`config.mk`:
```
export PLATFORM = ihp-sg13g2
export DESIGN_NAME = mips_cpu_lsu
export DESIGN_NICKNAME = d
export VERILOG_FILES = /design/src/rtl/mips_cpu_lsu.sv
export SDC_FILE = /design/constraint.sdc
export NUM_CORES = 1
export LEC_CHECK = 0
export BUFFER_PORTS_ARGS = -buffer_cell sg13g2_buf_2
export CAP_MARGIN = 20
export CORE_UTILIZATION = 50
export DETAILED_ROUTE_END_ITERATION = 6
export PLACE_DENSITY_LB_ADDON = 0.12
export RECOVER_POWER = 100
export SLEW_MARGIN = 0
export SYNTH_ARGS = -nofsm -noshare
export SYNTH_HDL_FRONTEND = slang
export SYNTH_SLANG_ARGS = --single-unit
```
`constraint.sdc`:
```
create_clock -name clk -period 1.1 [get_ports clk]
set_input_delay 0.055 -clock clk [delete_from_list [all_inputs] [get_ports clk]]
set_output_delay 0.055 -clock clk [all_outputs]
set_load 0.005 [all_outputs]
```
`src/rtl/mips_cpu_lsu.sv`:
```
// mips_cpu_lsu: load/store unit driving the word-wide data_ port, with RMW sub-word stores and big-endian lanes.
// Optional MIPS_LSU_LWLR_EN enables LWL/LWR; without it op 8/9 report err.
module mips_cpu_lsu #(
    parameter int ADDR_W = 32
) (
    input  logic              clk,
    input  logic              reset_n,
    input  logic              op_valid,
    output logic              op_ready,
    input  logic [3:0]        op_type,
    input  logic [ADDR_W-1:0] op_addr,
    input  logic [31:0]       op_wdata,
    input  logic [31:0]       op_rt,
    output logic              done,
    output logic [31:0]       load_data,
    output logic              err,
    output logic [ADDR_W-1:0] data_address,
    output logic              data_read,
    output logic              data_write,
    output logic [31:0]       data_writedata,
    input  logic [31:0]       data_readdata
);
    localparam logic [3:0] OP_LB = 4'd0, OP_LBU = 4'd1, OP_LH = 4'd2, OP_LHU = 4'd3, OP_LW = 4'd4;
    localparam logic [3:0] OP_SB = 4'd5, OP_SH = 4'd6, OP_SW = 4'd7, OP_LWL = 4'd8, OP_LWR = 4'd9;
`ifdef MIPS_LSU_LWLR_EN
    localparam bit LWLR = 1'b1;
`else
    localparam bit LWLR = 1'b0;
`endif

    typedef enum logic [2:0] {IDLE, RD, WR, RMW_RD, RMW_WR, RESP} state_t;
    state_t state, state_nx;

    logic [3:0]        r_type;
    logic [ADDR_W-1:0] r_addr;
    logic [31:0]       r_wdata, r_rt, rmw_word, ld_val, merged, mask, lane;
    logic              r_err, bad;
    logic [1:0]        k;
    logic [7:0]        byte_v;
    logic [15:0]       half_v;

    assign k = r_addr[1:0];

    always_comb begin
        bad = 1'b0;
        case (op_type)
            OP_LB, OP_LBU, OP_SB:  bad = 1'b0;
            OP_LH, OP_LHU, OP_SH:  bad = op_addr[0];
            OP_LW, OP_SW:          bad = |op_addr[1:0];
            OP_LWL, OP_LWR:        bad = !LWLR;
            default:               bad = 1'b1;
        endcase
    end

    always_comb begin
        state_nx       = state;
        op_ready       = 1'b0;
        done           = 1'b0;
        data_read      = 1'b0;
        data_write     = 1'b0;
        case (state)
            IDLE: begin
                op_ready = 1'b1;
                if (op_valid)
                    state_nx = bad ? RESP :
                               (op_type == OP_SW) ? WR :
                               (op_type == OP_SB || op_type == OP_SH) ? RMW_RD : RD;
            end
            RD:     begin data_read  = 1'b1; state_nx = RESP;   end
            WR:     begin data_write = 1'b1; state_nx = RESP;   end
            RMW_RD: begin data_read  = 1'b1; state_nx = RMW_WR; end
            RMW_WR: begin data_write = 1'b1; state_nx = RESP;   end
            RESP:   begin done       = 1'b1; state_nx = IDLE;   end
            default: state_nx = IDLE;
        endcase
    end

    assign err          = done & r_err;
    assign data_address = {r_addr[ADDR_W-1:2], 2'b00};

    // Lane 0 is the most significant byte of the word
    assign byte_v = data_readdata[{~k, 3'b000} +: 8];
    assign half_v = data_readdata[{~k[1], 4'b0000} +: 16];

    always_comb begin
        ld_val = data_readdata;
        case (r_type)
            OP_LB:   ld_val = {{24{byte_v[7]}}, byte_v};
            OP_LBU:  ld_val = {24'd0, byte_v};
            OP_LH:   ld_val = {{16{half_v[15]}}, half_v};
            OP_LHU:  ld_val = {16'd0, half_v};
            OP_LWL:  ld_val = (data_readdata << {k, 3'b000}) | (r_rt & ((32'd1 << {k, 3'b000}) - 32'd1));
            OP_LWR:  ld_val = (data_readdata >> {~k, 3'b000}) | (r_rt & ~(32'hFFFF_FFFF >> {~k, 3'b000}));
            default: ld_val = data_readdata;
        endcase
    end

    assign mask           = (r_type == OP_SH) ? (32'hFFFF_0000 >> {k[1], 4'b0000}) : (32'hFF00_0000 >> {k, 3'b000});
    assign lane           = (r_type == OP_SH) ? {2{r_wdata[15:0]}} : {4{r_wdata[7:0]}};
    assign merged         = (rmw_word & ~mask) | (lane & mask);
    assign data_writedata = (state == WR) ? r_wdata : merged;

    always_ff @(posedge clk or negedge reset_n) begin
        if (!reset_n) begin
            state     <= IDLE;
            r_type    <= '0;
            r_addr    <= '0;
            r_wdata   <= '0;
            r_rt      <= '0;
            r_err     <= 1'b0;
            rmw_word  <= '0;
            load_data <= '0;
        end else begin
            state <= state_nx;
            if (state == IDLE && op_valid) begin
                r_type  <= op_type;
                r_addr  <= op_addr;
                r_wdata <= op_wdata;
                r_rt    <= op_rt;
                r_err   <= bad;
            end
            if (state == RMW_RD) rmw_word <= data_readdata;
            if (state == RD) load_data <= ld_val;
        end
    end
endmodule

```
`ihp-sg13g2_excerpts/config.mk`:
```
# Excerpt of ihp-sg13g2/config.mk
# The design's config.mk overrides what is set with ?=.
export DONT_USE_CELLS += \
sg13g2_lgcp_1 \
sg13g2_sighold \
sg13g2_slgcp_1 \
sg13g2_dfrbp_2
export CORE_MARGIN ?= 17.5
export PLACE_DENSITY ?= 0.65
export MIN_ROUTING_LAYER    ?= Metal2
export MAX_ROUTING_LAYER    ?= Metal5
```
`ihp-sg13g2_excerpts/tech.lef`:
```
# Excerpt of ihp-sg13g2/lef/sg13g2_tech.lef
LAYER Metal2
  TYPE ROUTING ;
  DIRECTION VERTICAL ;
  PITCH 0.48 ;
  WIDTH 0.20 ;
END Metal2
LAYER Metal3
  TYPE ROUTING ;
  DIRECTION HORIZONTAL ;
  PITCH 0.42 ;
  WIDTH 0.20 ;
END Metal3
LAYER Metal4
  TYPE ROUTING ;
  DIRECTION VERTICAL ;
  PITCH 0.48 ;
  WIDTH 0.20 ;
END Metal4
LAYER Metal5
  TYPE ROUTING ;
  DIRECTION HORIZONTAL ;
  PITCH 0.42 ;
  WIDTH 0.20 ;
END Metal5
# Excerpt of ihp-sg13g2/lef/sg13g2_stdcell.lef
SITE CoreSite
  CLASS CORE ;
  SIZE 0.48 BY 3.78 ;
END CoreSite
```
`ihp-sg13g2_excerpts/setRC.tcl`:
```
# Excerpt of ihp-sg13g2/setRC.tcl
# kohm/um and pF/um, for estimates until the routed wires are extracted.
set_layer_rc -layer Metal2 -resistance 2.53519E-03 -capacitance 1.69121E-04
set_layer_rc -layer Metal3 -resistance 1.54329E-03 -capacitance 1.82832E-04
set_layer_rc -layer Metal4 -resistance 6.31424E-04 -capacitance 1.66454E-04
set_layer_rc -layer Metal5 -resistance 6.84051E-04 -capacitance 8.57431E-05
set_wire_rc -signal -resistance 2.07259E-03 -capacitance 1.73072E-04
set_wire_rc -clock -resistance 2.48603E-03 -capacitance 1.44812E-04
```
`ihp-sg13g2_excerpts/cells.lib`:
```
/* Parts of the Liberty data used for synthesis and timing (excerpt, values as in the source). It
   holds, for a selection of cell families, the type with the most instances after synthesis (run
   1). It also covers part of the worst setup path after synthesis (run 1). Some of that path's arcs
   have their delay table, in full. Of an arc's conditions, only those that set its delay on the
   path are kept. Other cells, attributes and tables are omitted. */
/* ihp-sg13g2/lib/sg13g2_stdcell_typ_1p20V_25C.lib */
library (sg13g2_stdcell_typ_1p20V_25C) {
  delay_model : table_lookup;
  capacitive_load_unit (1,pf);
  leakage_power_unit : "1pW";
  time_unit : "1ns";
  voltage_unit : "1V";
  nom_temperature : 25;
  nom_voltage : 1.2;
  operating_conditions (sg13g2_stdcell_typ_1p20V_25C) {
    process : 1;
    temperature : 25;
    voltage : 1.2;
  }
  lu_table_template (TIMING_DELAY_7x7ds1) {
    variable_1 : input_net_transition;
    variable_2 : total_output_net_capacitance;
  }
  cell (sg13g2_a221oi_1) {
    area : 14.5152;
    pin (Y) {
      direction : "output";
      function : "!((A1*A2)+(B1*B2)+C1)";
      timing () {
        related_pin : "A2";
        timing_sense : negative_unate;
        timing_type : combinational;
        when : "(A1 * B1 * !B2 * !C1)";
        cell_rise (TIMING_DELAY_7x7ds1) {
          index_1 ("0.0186, 0.0966, 0.174, 0.3294, 0.6408, 1.263, 2.5074");
          index_2 ("0.001, 0.0234, 0.039, 0.0648, 0.108, 0.18, 0.3");
          values ( \
            "0.118621, 0.318279, 0.455509, 0.682144, 1.06126, 1.69295, 2.74547", \
            "0.148888, 0.349803, 0.48724, 0.714417, 1.09371, 1.72585, 2.77782", \
            "0.16945, 0.373222, 0.510878, 0.738071, 1.11769, 1.74922, 2.80309", \
            "0.200227, 0.415539, 0.554807, 0.782205, 1.16219, 1.79458, 2.84683", \
            "0.241427, 0.486626, 0.633852, 0.867223, 1.24912, 1.88153, 2.93511", \
            "0.2868, 0.592015, 0.759565, 1.01333, 1.41199, 2.05194, 3.10514", \
            "0.339234, 0.742133, 0.949066, 1.24206, 1.68704, 2.36914, 3.44898" \
          );
        }
      }
    }
    pin (A1) {
      direction : "input";
      capacitance : 0.00296655;
    }
    pin (A2) {
      direction : "input";
      capacitance : 0.00300247;
    }
    pin (B1) {
      direction : "input";
      capacitance : 0.00292453;
    }
    pin (B2) {
      direction : "input";
      capacitance : 0.00302059;
    }
    pin (C1) {
      direction : "input";
      capacitance : 0.0028559;
    }
  }
  cell (sg13g2_a22oi_1) {
    area : 10.8486;
    cell_leakage_power : 138.865;
    pin (Y) {
      direction : "output";
      function : "!((A1*A2)+(B1*B2))";
    }
    pin (A1) {
      direction : "input";
      capacitance : 0.00310361;
    }
    pin (A2) {
      direction : "input";
      capacitance : 0.00309569;
    }
    pin (B1) {
      direction : "input";
      capacitance : 0.00303787;
    }
    pin (B2) {
      direction : "input";
      capacitance : 0.00301539;
    }
  }
  cell (sg13g2_buf_1) {
    area : 7.2576;
    cell_leakage_power : 110.317;
    pin (X) {
      direction : "output";
      function : "A";
    }
    pin (A) {
      direction : "input";
      capacitance : 0.00226339;
    }
  }
  cell (sg13g2_buf_4) {
    area : 14.5152;
    pin (X) {
      direction : "output";
      function : "A";
      timing () {
        related_pin : "A";
        timing_sense : positive_unate;
        timing_type : combinational;
        cell_rise (TIMING_DELAY_7x7ds1) {
          index_1 ("0.0186, 0.0966, 0.174, 0.3294, 0.6408, 1.263, 2.5074");
          index_2 ("0.001, 0.0936, 0.156, 0.2592, 0.432, 0.72, 1.2");
          values ( \
            "0.0708627, 0.146472, 0.190494, 0.262318, 0.382614, 0.582578, 0.915767", \
            "0.112562, 0.189354, 0.233147, 0.305124, 0.425221, 0.625319, 0.958699", \
            "0.142069, 0.221334, 0.264958, 0.336668, 0.456993, 0.657009, 0.989728", \
            "0.186016, 0.270647, 0.313167, 0.384914, 0.504516, 0.704125, 1.03711", \
            "0.250398, 0.343617, 0.387176, 0.458528, 0.576566, 0.774763, 1.10751", \
            "0.343592, 0.452729, 0.497676, 0.567669, 0.685707, 0.882699, 1.21466", \
            "0.476174, 0.609273, 0.659483, 0.731131, 0.84833, 1.04444, 1.3752" \
          );
        }
      }
    }
    pin (A) {
      direction : "input";
      capacitance : 0.00370215;
    }
  }
  cell (sg13g2_dfrbpq_1) {
    area : 48.9888;
    cell_leakage_power : 510.516;
    pin (Q) {
      direction : "output";
      function : "IQ";
    }
    pin (CLK) {
      direction : "input";
      capacitance : 0.00276968;
    }
    pin (D) {
      direction : "input";
      capacitance : 0.00141962;
    }
    pin (RESET_B) {
      direction : "input";
      capacitance : 0.00508666;
    }
    ff (IQ,IQN) {
      clear : "RESET_B'";
      clocked_on : "CLK";
      next_state : "D";
    }
  }
  cell (sg13g2_mux2_1) {
    area : 18.144;
    cell_leakage_power : 246.339;
    pin (X) {
      direction : "output";
      function : "(!S*A0)+(S*A1)";
    }
    pin (A0) {
      direction : "input";
      capacitance : 0.00278055;
    }
    pin (A1) {
      direction : "input";
      capacitance : 0.00288461;
    }
    pin (S) {
      direction : "input";
      capacitance : 0.00505031;
    }
  }
  cell (sg13g2_mux4_1) {
    area : 38.1024;
    pin (X) {
      direction : "output";
      function : "(A0*(!S0*!S1))+(A1*(S0*!S1))+(A2*(!S0*S1))+(A3*(S0*S1))";
      timing () {
        related_pin : "S0";
        timing_sense : negative_unate;
        timing_type : combinational;
        when : "(A2 * !A3 * S1)";
        cell_fall (TIMING_DELAY_7x7ds1) {
          index_1 ("0.0186, 0.0966, 0.174, 0.3294, 0.6408, 1.263, 2.5074");
          index_2 ("0.001, 0.0234, 0.039, 0.0648, 0.108, 0.18, 0.3");
          values ( \
            "0.194835, 0.275779, 0.316005, 0.376246, 0.473544, 0.633285, 0.898353", \
            "0.234428, 0.315231, 0.355565, 0.416041, 0.513167, 0.672991, 0.938279", \
            "0.259685, 0.3404, 0.380296, 0.440952, 0.538142, 0.697789, 0.963171", \
            "0.296848, 0.377372, 0.417106, 0.477745, 0.574825, 0.734406, 0.999884", \
            "0.352369, 0.433161, 0.472763, 0.533236, 0.630368, 0.789764, 1.05485", \
            "0.432988, 0.514317, 0.554269, 0.61458, 0.711835, 0.871289, 1.13639", \
            "0.545097, 0.628162, 0.66899, 0.729649, 0.827378, 0.987331, 1.25271" \
          );
        }
      }
    }
    pin (A0) {
      direction : "input";
      capacitance : 0.0027824;
    }
    pin (A1) {
      direction : "input";
      capacitance : 0.00275974;
    }
    pin (A2) {
      direction : "input";
      capacitance : 0.00278105;
    }
    pin (A3) {
      direction : "input";
      capacitance : 0.00284281;
    }
    pin (S0) {
      direction : "input";
      capacitance : 0.00824878;
    }
    pin (S1) {
      direction : "input";
      capacitance : 0.00501805;
    }
  }
  cell (sg13g2_nand2_1) {
    area : 7.2576;
    cell_leakage_power : 81.2456;
    pin (Y) {
      direction : "output";
      function : "!(A*B)";
    }
    pin (A) {
      direction : "input";
      capacitance : 0.00288593;
    }
    pin (B) {
      direction : "input";
      capacitance : 0.00297812;
    }
  }
}
```
After elaboration in Yosys (flattened, before gate mapping)
Cells that the tools add are included.
W data, S select, Z words.

operators by class
  add/subtract/negate cells = 1
  eq/ne operators = 19
  shift-type cells = 8
  mux-type cells = 14
  bitwise operators = 12
  reduce and logical (&&, ||, !) cells = 12

operators by type and width
  kind                     count
  $pmux W32 S6             1
  $and A32 B32 Y32         4
  $mux W32                 3
  $or A32 B32 Y32          3
  $shr A32 B5 Y32 const A  3
  $not A32 Y32             2
  $shiftx A32 B6 Y16       1
  $shiftx A32 B6 Y8        1
  $shl A1 B5 Y32 const A   1
  $shl A32 B5 Y32          1
  $shr A32 B5 Y32          1
  $sub A32 B1 Y32 const B  1
  $eq A4 B3 Y1 const B     5
  $eq A4 B2 Y1 const B     4
  $pmux W3 S3              1
  $reduce_or A3 Y1         3
  $eq A4 B1 Y1 const B     2
  $eq A4 B4 Y1 const B     2
  $logic_not A4 Y1         2
  $reduce_or A2 Y1         4
  $eq A3 B2 Y1 const B     2
  $eq A3 B3 Y1 const B     2
  $mux W3                  2
  $mux W1                  4
  other kinds (10)         11

word-level totals
  register bits = 168
  output and inout port bits = 101
  word-level logic and storage cells = 74

Longest topological paths before layout
Gate-level depths: netlist (run 1).

  depth in word-level cells = 7
  gate-level depth with buffers = 8
  gate-level depth less buffers = 5

Least setup slack after synthesis (run 1)
OpenSTA, ideal clock, no wires.

  kind = reg2reg
  start point = register r_addr[0]
  end point = register load_data[18]
  setup time = 0.130 ns
  data arrival time = 0.955 ns
  required time = 0.970 ns
  slack = 0.015 ns
  cell stages (with the launch flop) = 7
  path buffers = 3
  period minus slack after synthesis = 1.085 ns
  cells stage by stage = dfrbpq_1 buf_8 buf_4 buf_4 mux4_1 a221oi_1 a22oi_1

on the way
  word-level cells in the longest chain between the ends = 6
  elaborated cells on any way between the ends = 13
  those cells by class = add/sub (1); shift (5); mux (1); bitwise (6)

ends and longest elaborated chain
  element                                                                  line  source
  start: declaration                                                       35    logic [ADDR_W-1:0] r_addr;
  start signal: assignment                                                 117   r_addr <= op_addr;
  parallel branches: the longest is 5 deep, another holds $sub A32 B1 Y32  n/a
  $pmux W32 S6 *                                                           87    case (r_type)
  end signal: assignment                                                   123   if (state == RD) load_data <= ld_val;
  end: declaration                                                         15    output logic [31:0] load_data,

Every way passes the cells marked *.
A chain may end at the register's enable or synchronous reset.

Final worst setup path (run 1)
  start point = register r_type[3]
  end point = output data_writedata[11]

on the way
  word-level cells in the longest chain between the ends = 6
  elaborated cells on any way between the ends = 8
  those cells by class = eq/ne (1); mux (3); bitwise (4)

ends and longest elaborated chain
  element                   line    source
  start: declaration        34      logic [3:0] r_type;
  start signal: assignment  116     r_type <= op_type;
  $eq A4 B3 Y1 *            98, 99
  $mux W32                  98      assign mask = (r_type == OP_SH) ? (32'hFFFF_0000 >> {k[1], 4'b0000}) : (32'hFF00_0000 >> {k, 3'b000});
  $not A32 Y32              100     assign merged = (rmw_word & ~mask) | (lane & mask);
  $and A32 B32 Y32          100
  $or A32 B32 Y32 *         100
  $mux W32 *                101     assign data_writedata = (state == WR) ? r_wdata : merged;
  end: declaration          20      output logic [31:0] data_writedata,

Every way passes the cells marked *; elsewhere a longest branch is shown, timed or not.

Cells and area after synthesis (run 1), for the excerpt's cell types
cells by type
  library cell      count  area (um^2)
  mux2_1            215    3901.0
  dfrbpq_1          168    8230.1
  buf_1             56     406.4
  nand2_1           44     319.3
  a22oi_1           36     390.5
  buf_4             27     391.9
  a221oi_1          26     377.4
  mux4_1            15     571.5
  other types (29)  260    2464.0
  all cells         847    17052.2

Cell delays on the worst setup path before layout (run 1)
OpenSTA, ideal clock, no wires.

start of the path
  kind = reg2reg
  clock arrival at the launching flip-flop = 0.0000 ns

arcs
  library cell  pins      edges         input slew (ns)  fanout  output load (pF)  arc delay (ns)  arrival at the output (ns)
  dfrbpq_1      CLK to Q  rise to rise  0.0000           1       0.0087            0.1698          0.1698
  buf_8         A to X    rise to rise  0.0467           9       0.0388            0.0844          0.2542
  buf_4         A to X    rise to rise  0.0338           10      0.0482            0.1177          0.3718
  buf_4         A to X    rise to rise  0.0643           10      0.0592            0.1433          0.5151
  mux4_1        S0 to X   rise to fall  0.0753           1       0.0030            0.2307          0.7458
  a221oi_1      A2 to Y   fall to rise  0.0384           1       0.0031            0.1449          0.8907
  a22oi_1       B2 to Y   rise to fall  0.1085           1       0.0014            0.0642          0.9549

at the end point
  data arrival time = 0.9549 ns
  required time = 0.9700 ns
  slack = 0.0152 ns

==> summary.json, run 1 <==
{
  "outcome": "finished with violations",
  "violations": "max-fanout violations, negative setup slack",
  "cts_tree": "built",
  "crit_required_ns": 1.04,
  "global_route_wire_length_before_repair_um": 67000,
  "die_width_um": 220,
  "period_needed_ns": 1.51,
  "die_area_um2": 48300,
  "critical_path.reg2reg.endpoint": "load_data[3]",
  "register_area_um2": 8240,
  "critical_path.cell_chain": "nor2_2 -> nand3_1 -> buf_1 -> buf_8 -> mux2_1 -> mux2_1 -> mux2_1 -> buf_2",
  "critical-path-top-cell-by-count": "sg13g2_mux2_1",
  "post-route-util_pct": 72.9,
  "clkTransAtPathRegs_ns": 0.02,
  "power.leakage_uw": 0.814,
  "netlist_instances": 847,
  "layout.filler_cells": 1410,
  "detail_route.wirelength_um": 45600,
  "die_h_um": 220,
  "globalRouteTotalUtil_pct": 12.2,
  "rsz0062_at_grt": "true",
  "timing_worst_slew_pin_value_ns": 0.249,
  "post-synth-top-area-cell": "sg13g2_dfrbpq_1",
  "tap-cell-count": 0,
  "hold_violations": 0,
  "placedCellCount": 1151,
  "antenna-diode-count": 0,
  "maximum_number_of_pins_on_one_net_before_global_route_repair": 17,
  "timing.hold.worst.class": "input port to flip-flop",
  "synth-warning-count": 1,
  "critical-path-max-stage-delay_ns": 0.18,
  "crit_buf_inv": 3,
  "synthDominantCellAreaShare_pct": 48.3,
  "slew_headroom_pct": 90.1,
  "total_overflow_reported_by_the_global_router": 0,
  "most_common_library_cell_in_the_layout_ignoring_fill_and_taps": "sg13g2_mux2_1",
  "wl_per_cell_um": 33.0,
  "via_count": 8441,
  "min_delay_worst_endpoint": "rmw_word[23]",
  "commonest_non_fill_non_tap_cells_in_the_layout": "sg13g2_mux2_1 (215), sg13g2_buf_2 (203), sg13g2_buf_1 (190)",
  "post_place_instance_area_um2": 19900,
  "timing.final.crit_share_pct": 137,
  "crit_slowest_cell": "sg13g2_dfrbpq_2",
  "finalSetupViolCount": 136,
  "drt_iter0_drc": 461,
  "power.density_nw_per_um2": 1310,
  "crit_path_end_kind": "output pin",
  "rows": 48,
  "grt_antenna_before_repair": 0,
  "final_replace_weighted_congestion": 0.563,
  "worstHoldStart": "data_readdata[23]",
  "max-clock-path-buffers": 3,
  "min_delay_path_depth": 3,
  "core_area_um2": 33400,
  "max-vdd-ir-drop_uv": 25000,
  "via_count_of_the_first_global_routing_pass": 8964,
  "max_fanout_violation_count": 1,
  "nNetsFinal": 1509,
  "ys_ff_latch": 168,
  "timing.rr.start": "r_addr[0]",
  "critPathArrivalTime_ns": 1.45,
  "maxCapViolations": 0,
  "insertion_delay_ns": 0.38,
  "cts.sink_count": 168,
  "reg2reg_setup_slack_ns": -0.13,
  "synth-seq-area-share_pct": 48.3,
  "ctsHtreeMaxLevel": 5,
  "top_level_i_o_count": 236,
  "final_antenna_net_count": 0,
  "final_cell_area_um2": 24400,
  "startpoint_type": "flip-flop",
  "post-route-drc-count": 0,
  "crit_fanout": 8,
  "number_of_buffers_created_by_cts": 49,
  "finish.cell_count_without_fillers": 1380,
  "multiInputGateArea_um2": 7550,
  "drive_gt1_share_pct": 27.1,
  "synth.avg_cell_area_um2": 20.1,
  "ctsRootBufferMaster": "sg13g2_buf_8",
  "critical_path_class": "flip-flop to output pin",
  "hpwl_um": 33500,
  "detailedRoute.firstPassIterationCount": 5,
  "drt-vias-per-instance": 6.12,
  "clock_skew_ns": 0.0114,
  "worst_reg_to_reg_path_cell_count": 10,
  "area_growth_pct": 43.0,
  "worst_slack_ns": -0.408,
  "fmax_mhz": 663,
  "netlist-cell-type-count": 37,
  "initial_core_util_pct": 51.0,
  "report.final.slew_viol_count": 0,
  "placement.io_buffers": 233,
  "synth.cell_area_um2": 17100,
  "netlist_top_cells_area": "sg13g2_dfrbpq_1 (48%), sg13g2_mux2_1 (23%), sg13g2_mux4_1 (3.4%)",
  "yosys_most_used_dff": "sg13g2_dfrbpq_1",
  "timing.critical_path.max_delay_family": "multiplexers"
}
flip-flops by register name, summed over array words and instances (netlist names):
signal / count
r_rt: 32
state: 3
r_wdata: 32
r_type: 4
r_err: 1
load_data: 32
rmw_word: 32
r_addr: 32
cell type report:
| cell class | count | share of cell area, % |
|---|---|---|
| clock buffer | 49 | 6.17 |
| clock inverter | 8 | 0.179 |
| inverter | 37 | 0.840 |
| multi-input combinational | 528 | 30.9 |
| sequential | 168 | 33.8 |
| tie | 2 | 0.0595 |
| timing repair buffer | 588 | 28.0 |
where the power goes:
part | total (uW) | internal, uW | switching [uW]
Combinational | 12500 | 7340 | 5150
Sequential | 13200 | 11900 | 1240
Clock | 6370 | 4330 | 2030
worst max path at each step:
stage          depth (start not counted)       from  slack, ns                 end
6_report                               8  r_type[3]      -0.41  data_writedata[11]
5_1_grt                                8  r_type[3]      -0.51  data_writedata[27]
4_1_cts                                8  r_type[0]      -0.41  data_writedata[28]
3_5_place_dp                           6  r_addr[0]      -0.14       load_data[29]
3_3_place_gp                           8  r_addr[0]      -0.11       load_data[10]
2_1_floorplan                          6  r_addr[0]       0.02       load_data[18]
worst min-delay path, stage by stage:
cell	delay, ns
sg13g2_buf_2	0.08
sg13g2_buf_1	0.12
sg13g2_mux2_1	0.13
metrics by stage:
step / hold WS, ns / power (uW) / setup TNS (ns) / setup WS, ns
final: 0.0629 / 32000 / -17.51 / -0.408
after CTS: 0.0423 / 31000 / -13.29 / -0.414
after global placement: 0.246 / 23900 / -3.36 / -0.110
after global routing: 0.0370 / 33400 / -31.23 / -0.508
after floorplan: 0.152 / 19800 / 0 / 0.0152
after detailed placement: 0.248 / 24000 / -5.12 / -0.137
synth_stat cells, drive strengths merged, types with 7 or more instances:
| library cell | n |
|---|---|
| a21o | 7 |
| a21oi | 29 |
| a221oi | 26 |
| a22oi | 36 |
| and2 | 10 |
| buf | 113 |
| dfrbpq | 168 |
| inv | 37 |
| mux2 | 215 |
| mux4 | 15 |
| nand2 | 48 |
| nand2b | 7 |
| nand3 | 19 |
| nor2 | 31 |
| nor2b | 33 |
| nor3 | 9 |
| o21ai | 23 |
routing by layer:
metal / vias to the layer above / wire length [um] / global-route usage [%]
Metal1: 4192 / - / -
Metal2: 4015 / 23600 / 30.1
Metal3: 231 / 20300 / 19.8
Metal4: 3 / 1570 / 0.0546
Metal5: - / 59 / 0
cell families after synthesis:
| family | after synthesis | synth area share (%) |
|---|---|---|
| AOI/OAI and AO/OA | 121 | 7.92 |
| xor gates and xnor gates | 1 | 0.0851 |
| buffers and inverters | 150 | 8.36 |
| DFF | 168 | 48.3 |
| muxes | 230 | 26.2 |
| other | 1 | 0.0426 |
| and+or+nand+nor | 176 | 9.10 |
what timing repair did:
| action | in CTS | in global routing |
|---|---|---|
| cloned | 0 | 0 |
| endpoints found under the hold margin | 139 | 0 |
| hold buffers | 129 | 0 |
| pin swaps | 20 | 46 |
| setup buffers | 17 | 31 |
| setup endpoints to repair | 136 | 118 |
| gates resized for setup | 32 | 97 |
No activity file was read; power rests on OpenSTA's default activity.
==> run 2, diff against run 1 <==
Settings changed: CORE_MARGIN set to 35, CTS_BUF_LIST set to sg13g2_buf_16.
==> run 2 against run 1 <==
Compared with the run above:
- fmax rose by 4.3%
- register-to-register slack barely moved
- design area rose by 1.8%
- the flow still finishes with violations (max-fanout violations, negative setup slack)
- clock-buffer cell count did not move
- via count fell by 1.5%
- sequential power barely moved
- non-clock buffer count fell by 16
- wire length rose by 7.3%
- combinational power barely moved
- sequential share of layout area fell by 0.61 points
- critical path type unchanged
==> summary.json, run 2 (synthesis gave the netlist of run 1 again) <==
{
  "reg2reg_setup_slack": {"value": -0.13, "unit": "ns", "change": "about the same"},
  "timing_worst_slew_pin_value": {"value": 0.319, "unit": "ns", "change": "+0.0701 ns"},
  "top_level_i_o_count": {"value": 236, "change": "unchanged"},
  "maximum_number_of_pins_on_one_net_before_global_route_repair": {"value": 17, "change": "unchanged"},
  "power.leakage": {"value": 0.802, "unit": "uW", "change": "-1.5%"},
  "post-route-drc-count": {"value": 0, "change": "unchanged"},
  "cts_tree": "built",
  "placedCellCount": {"value": 1169, "change": "+1.6%"},
  "crit_required": {"value": 1.04, "unit": "ns", "change": "about the same"},
  "commonest_non_fill_non_tap_cells_in_the_layout": "sg13g2_mux2_1 (214), sg13g2_buf_2 (211), sg13g2_buf_1 (176)",
  "post_place_instance_area": {"value": 20000, "unit": "um2", "change": "+0.42%"},
  "ctsRootBufferMaster": "sg13g2_buf_16",
  "power.density": {"value": 1390, "unit": "nW/um2", "change": "+6.1%"},
  "worst_slack": {"value": -0.347, "unit": "ns", "change": "+0.0616 ns"},
  "setup_tns_final": {"value": -15.54, "unit": "ns", "change": "+1.97 ns"},
  "detail_route.wirelength": {"value": 48900, "unit": "um", "change": "+7.3%"},
  "min_delay_worst_endpoint": "rmw_word[13]",
  "number_of_buffers_created_by_cts": {"value": 49, "change": "unchanged"},
  "finalSetupViolCount": {"value": 125, "change": "-8.1%"},
  "via_count_of_the_first_global_routing_pass": {"value": 8780, "change": "-2.1%"},
  "final_replace_weighted_congestion": {"value": 0.569, "change": "+1.1%"},
  "max-clock-path-buffers": {"value": 3, "change": "unchanged"},
  "grt_busiest_layer": "Metal2",
  "placement.io_buffers": {"value": 233, "change": "unchanged"},
  "critical-path-max-stage-delay": {"value": 0.18, "unit": "ns", "change": "about the same"},
  "globalRouteTotalUtil": {"value": 9.74, "unit": "%", "change": "-2.5 points"},
  "global_route_wire_length_before_repair": {"value": 70500, "unit": "um", "change": "+5.1%"},
  "ctsHtreeMaxLevel": {"value": 5, "change": "unchanged"},
  "core_area": {"value": 33400, "unit": "um2", "change": "unchanged"},
  "initial_core_util": {"value": 51.0, "unit": "%", "change": "unchanged"},
  "insertion_delay": {"value": 0.29, "unit": "ns", "change": "-0.09 ns"},
  "cts.sink_count": {"value": 168, "change": "unchanged"},
  "area_growth_pct": 45.7,
  "critical-path-top-cell-by-count": "sg13g2_mux2_1",
  "clock_skew": {"value": 0.0102, "unit": "ns", "change": "-0.00120 ns"},
  "critical_path.reg2reg.endpoint": "load_data[3]",
  "critical_path_class": "flip-flop to output pin",
  "timing.hold.worst.class": "input port to flip-flop",
  "rsz0062_at_grt": "true",
  "grt_antenna_before_repair": {"value": 0, "change": "unchanged"},
  "drive_gt1_share": {"value": 27.9, "unit": "%", "change": "+0.83 points"},
  "slew_headroom": {"value": 87.3, "unit": "%", "change": "-2.8 points"},
  "period_needed": {"value": 1.45, "unit": "ns", "change": "-0.0616 ns"},
  "finish.cell_count_without_fillers": {"value": 1364, "change": "-1.2%"},
  "total_overflow_reported_by_the_global_router": {"value": 0, "change": "unchanged"},
  "die_area": {"value": 64900, "unit": "um2", "change": "+34%"},
  "min_delay_path_depth": {"value": 2, "change": "-1"},
  "critPathArrivalTime": {"value": 1.39, "unit": "ns", "change": "-0.06 ns"},
  "drt_iter0_drc": {"value": 493, "change": "+6.9%"},
  "die_h": {"value": 255, "unit": "um", "change": "+16%"},
  "nNetsFinal": {"value": 1493, "change": "-1.1%"},
  "pre_cts_ws": {"value": -0.166, "unit": "ns", "change": "-0.0298 ns"},
  "hold_violations": {"value": 0, "change": "unchanged"},
  "max-vdd-ir-drop": {"value": 18500, "unit": "uV", "change": "-26%"},
  "timing.final.crit_share": {"value": 132, "unit": "%", "change": "-5.6 points"},
  "crit_path_end_kind": "output pin",
  "report.final.slew_viol_count": {"value": 0, "change": "unchanged"},
  "violations": "max-fanout violations, negative setup slack",
  "worstHoldStart": "data_readdata[13]",
  "crit_fanout": {"value": 7, "change": "-1"},
  "outcome": "finished with violations",
  "crit_slowest_cell": "sg13g2_dfrbpq_2",
  "clkTransAtPathRegs": {"value": 0.02, "unit": "ns", "change": "about the same"},
  "worst_reg_to_reg_path_cell_count": {"value": 9, "change": "-1"},
  "fmax": {"value": 691, "unit": "MHz", "change": "+4.3%"},
  "groute.layer.metal3.usage": {"value": 15.7, "unit": "%", "change": "-4.1 points"},
  "rows": {"value": 48, "change": "unchanged"},
  "die_width": {"value": 255, "unit": "um", "change": "+16%"},
  "critical_path.cell_chain": "nor2_2 -> nand3_1 -> buf_4 -> buf_16 -> mux2_1 -> mux2_1 -> mux2_1 -> buf_2",
  "tap-cell-count": {"value": 0, "change": "unchanged"},
  "startpoint_type": "flip-flop",
  "maxCapViolations": {"value": 0, "change": "unchanged"},
  "timing.rr.start": "r_type[3]",
  "antenna-diode-count": {"value": 0, "change": "unchanged"},
  "most_common_library_cell_in_the_layout_ignoring_fill_and_taps": "sg13g2_mux2_1",
  "final_cell_area": {"value": 24800, "unit": "um2", "change": "+1.8%"},
  "grt.metal4_usage": {"value": 0.255, "unit": "%", "change": "+0.20 points"},
  "max_fanout_violation_count": {"value": 1, "change": "unchanged"},
  "final_antenna_net_count": {"value": 0, "change": "unchanged"},
  "hpwl": {"value": 37300, "unit": "um", "change": "+11%"},
  "grtUsagemetal2": {"value": 23.8, "unit": "%", "change": "-6.3 points"},
  "drt-vias-per-instance": {"value": 6.10, "change": "-0.34%"},
  "wl_per_cell": {"value": 35.8, "unit": "um", "change": "+8.6%"},
  "detailedRoute.firstPassIterationCount": {"value": 5, "change": "unchanged"},
  "via_count": {"value": 8315, "change": "-1.5%"}
}
==> run 2: changes by cell type in the layout (fill, tap and decap cells not counted), sizes merged <==
cell,previous run,this run
dlygate4sd3,129,112
buf,508,509
==> run 2: cell type report <==
class	count	area (um2)
clock buffers	49	2220
clock inverters	8	43.5
fillers	1367	8600
inverters	37	212
multi-input cells	528	7510
flip-flops and latches	168	8240
tie cells	2	14.5
repair buffers	572	6600
==> run 2: critical path, delay by kind of cell, from the launching register on <==
kind	cells	cell delay [ns]
buffers and inverters	3	0.32
flip-flops	1	0.18
AND/OR/NAND/NOR	2	0.18
multiplexers	3	0.42
==> run 2: power breakdown <==
group / internal [uW] / switching (uW)
registers: 12000 / 1140
logic: 7340 / 5250
clock network: 6470 / 2460
==> run 2: stage by stage <==
stage / total power, uW / util, % / hold slack [ns]
after global routing: 36200 / 74.3 / 0.0105
after detailed placement: 24100 / 59.7 / 0.248
after floorplan: 19800 / - / 0.152
after CTS: 33800 / 72.9 / 0.00113
final: 34600 / 74.3 / 0.0245
after global placement: 24000 / 59.7 / 0.246
==> run 2: worst max-delay path by stage <==
stage	end	from	slack, ns	cells after the start
floorplan	load_data[18]	r_addr[0]	0.02	6
global placement	load_data[15]	r_addr[0]	-0.14	8
detailed placement	load_data[17]	r_addr[1]	-0.17	7
CTS	data_writedata[15]	r_type[2]	-0.34	8
global route	data_writedata[28]	r_type[3]	-0.45	8
finish	data_writedata[28]	r_type[3]	-0.35	8
==> run 2: timing repair <==
item	in CTS	in global routing
pin swaps	19	41
gates resized for setup	46	80
hold buffers	112	0
hold endpoints to repair	114	0
setup endpoints to repair	119	165
setup buffers	13	16
==> run 2: layer usage <==
layer	routed length (um)	up-vias
Metal2	25400	3927
Metal3	22000	211
Metal5	41	-
Metal1	-	4173
Metal4	1470	4
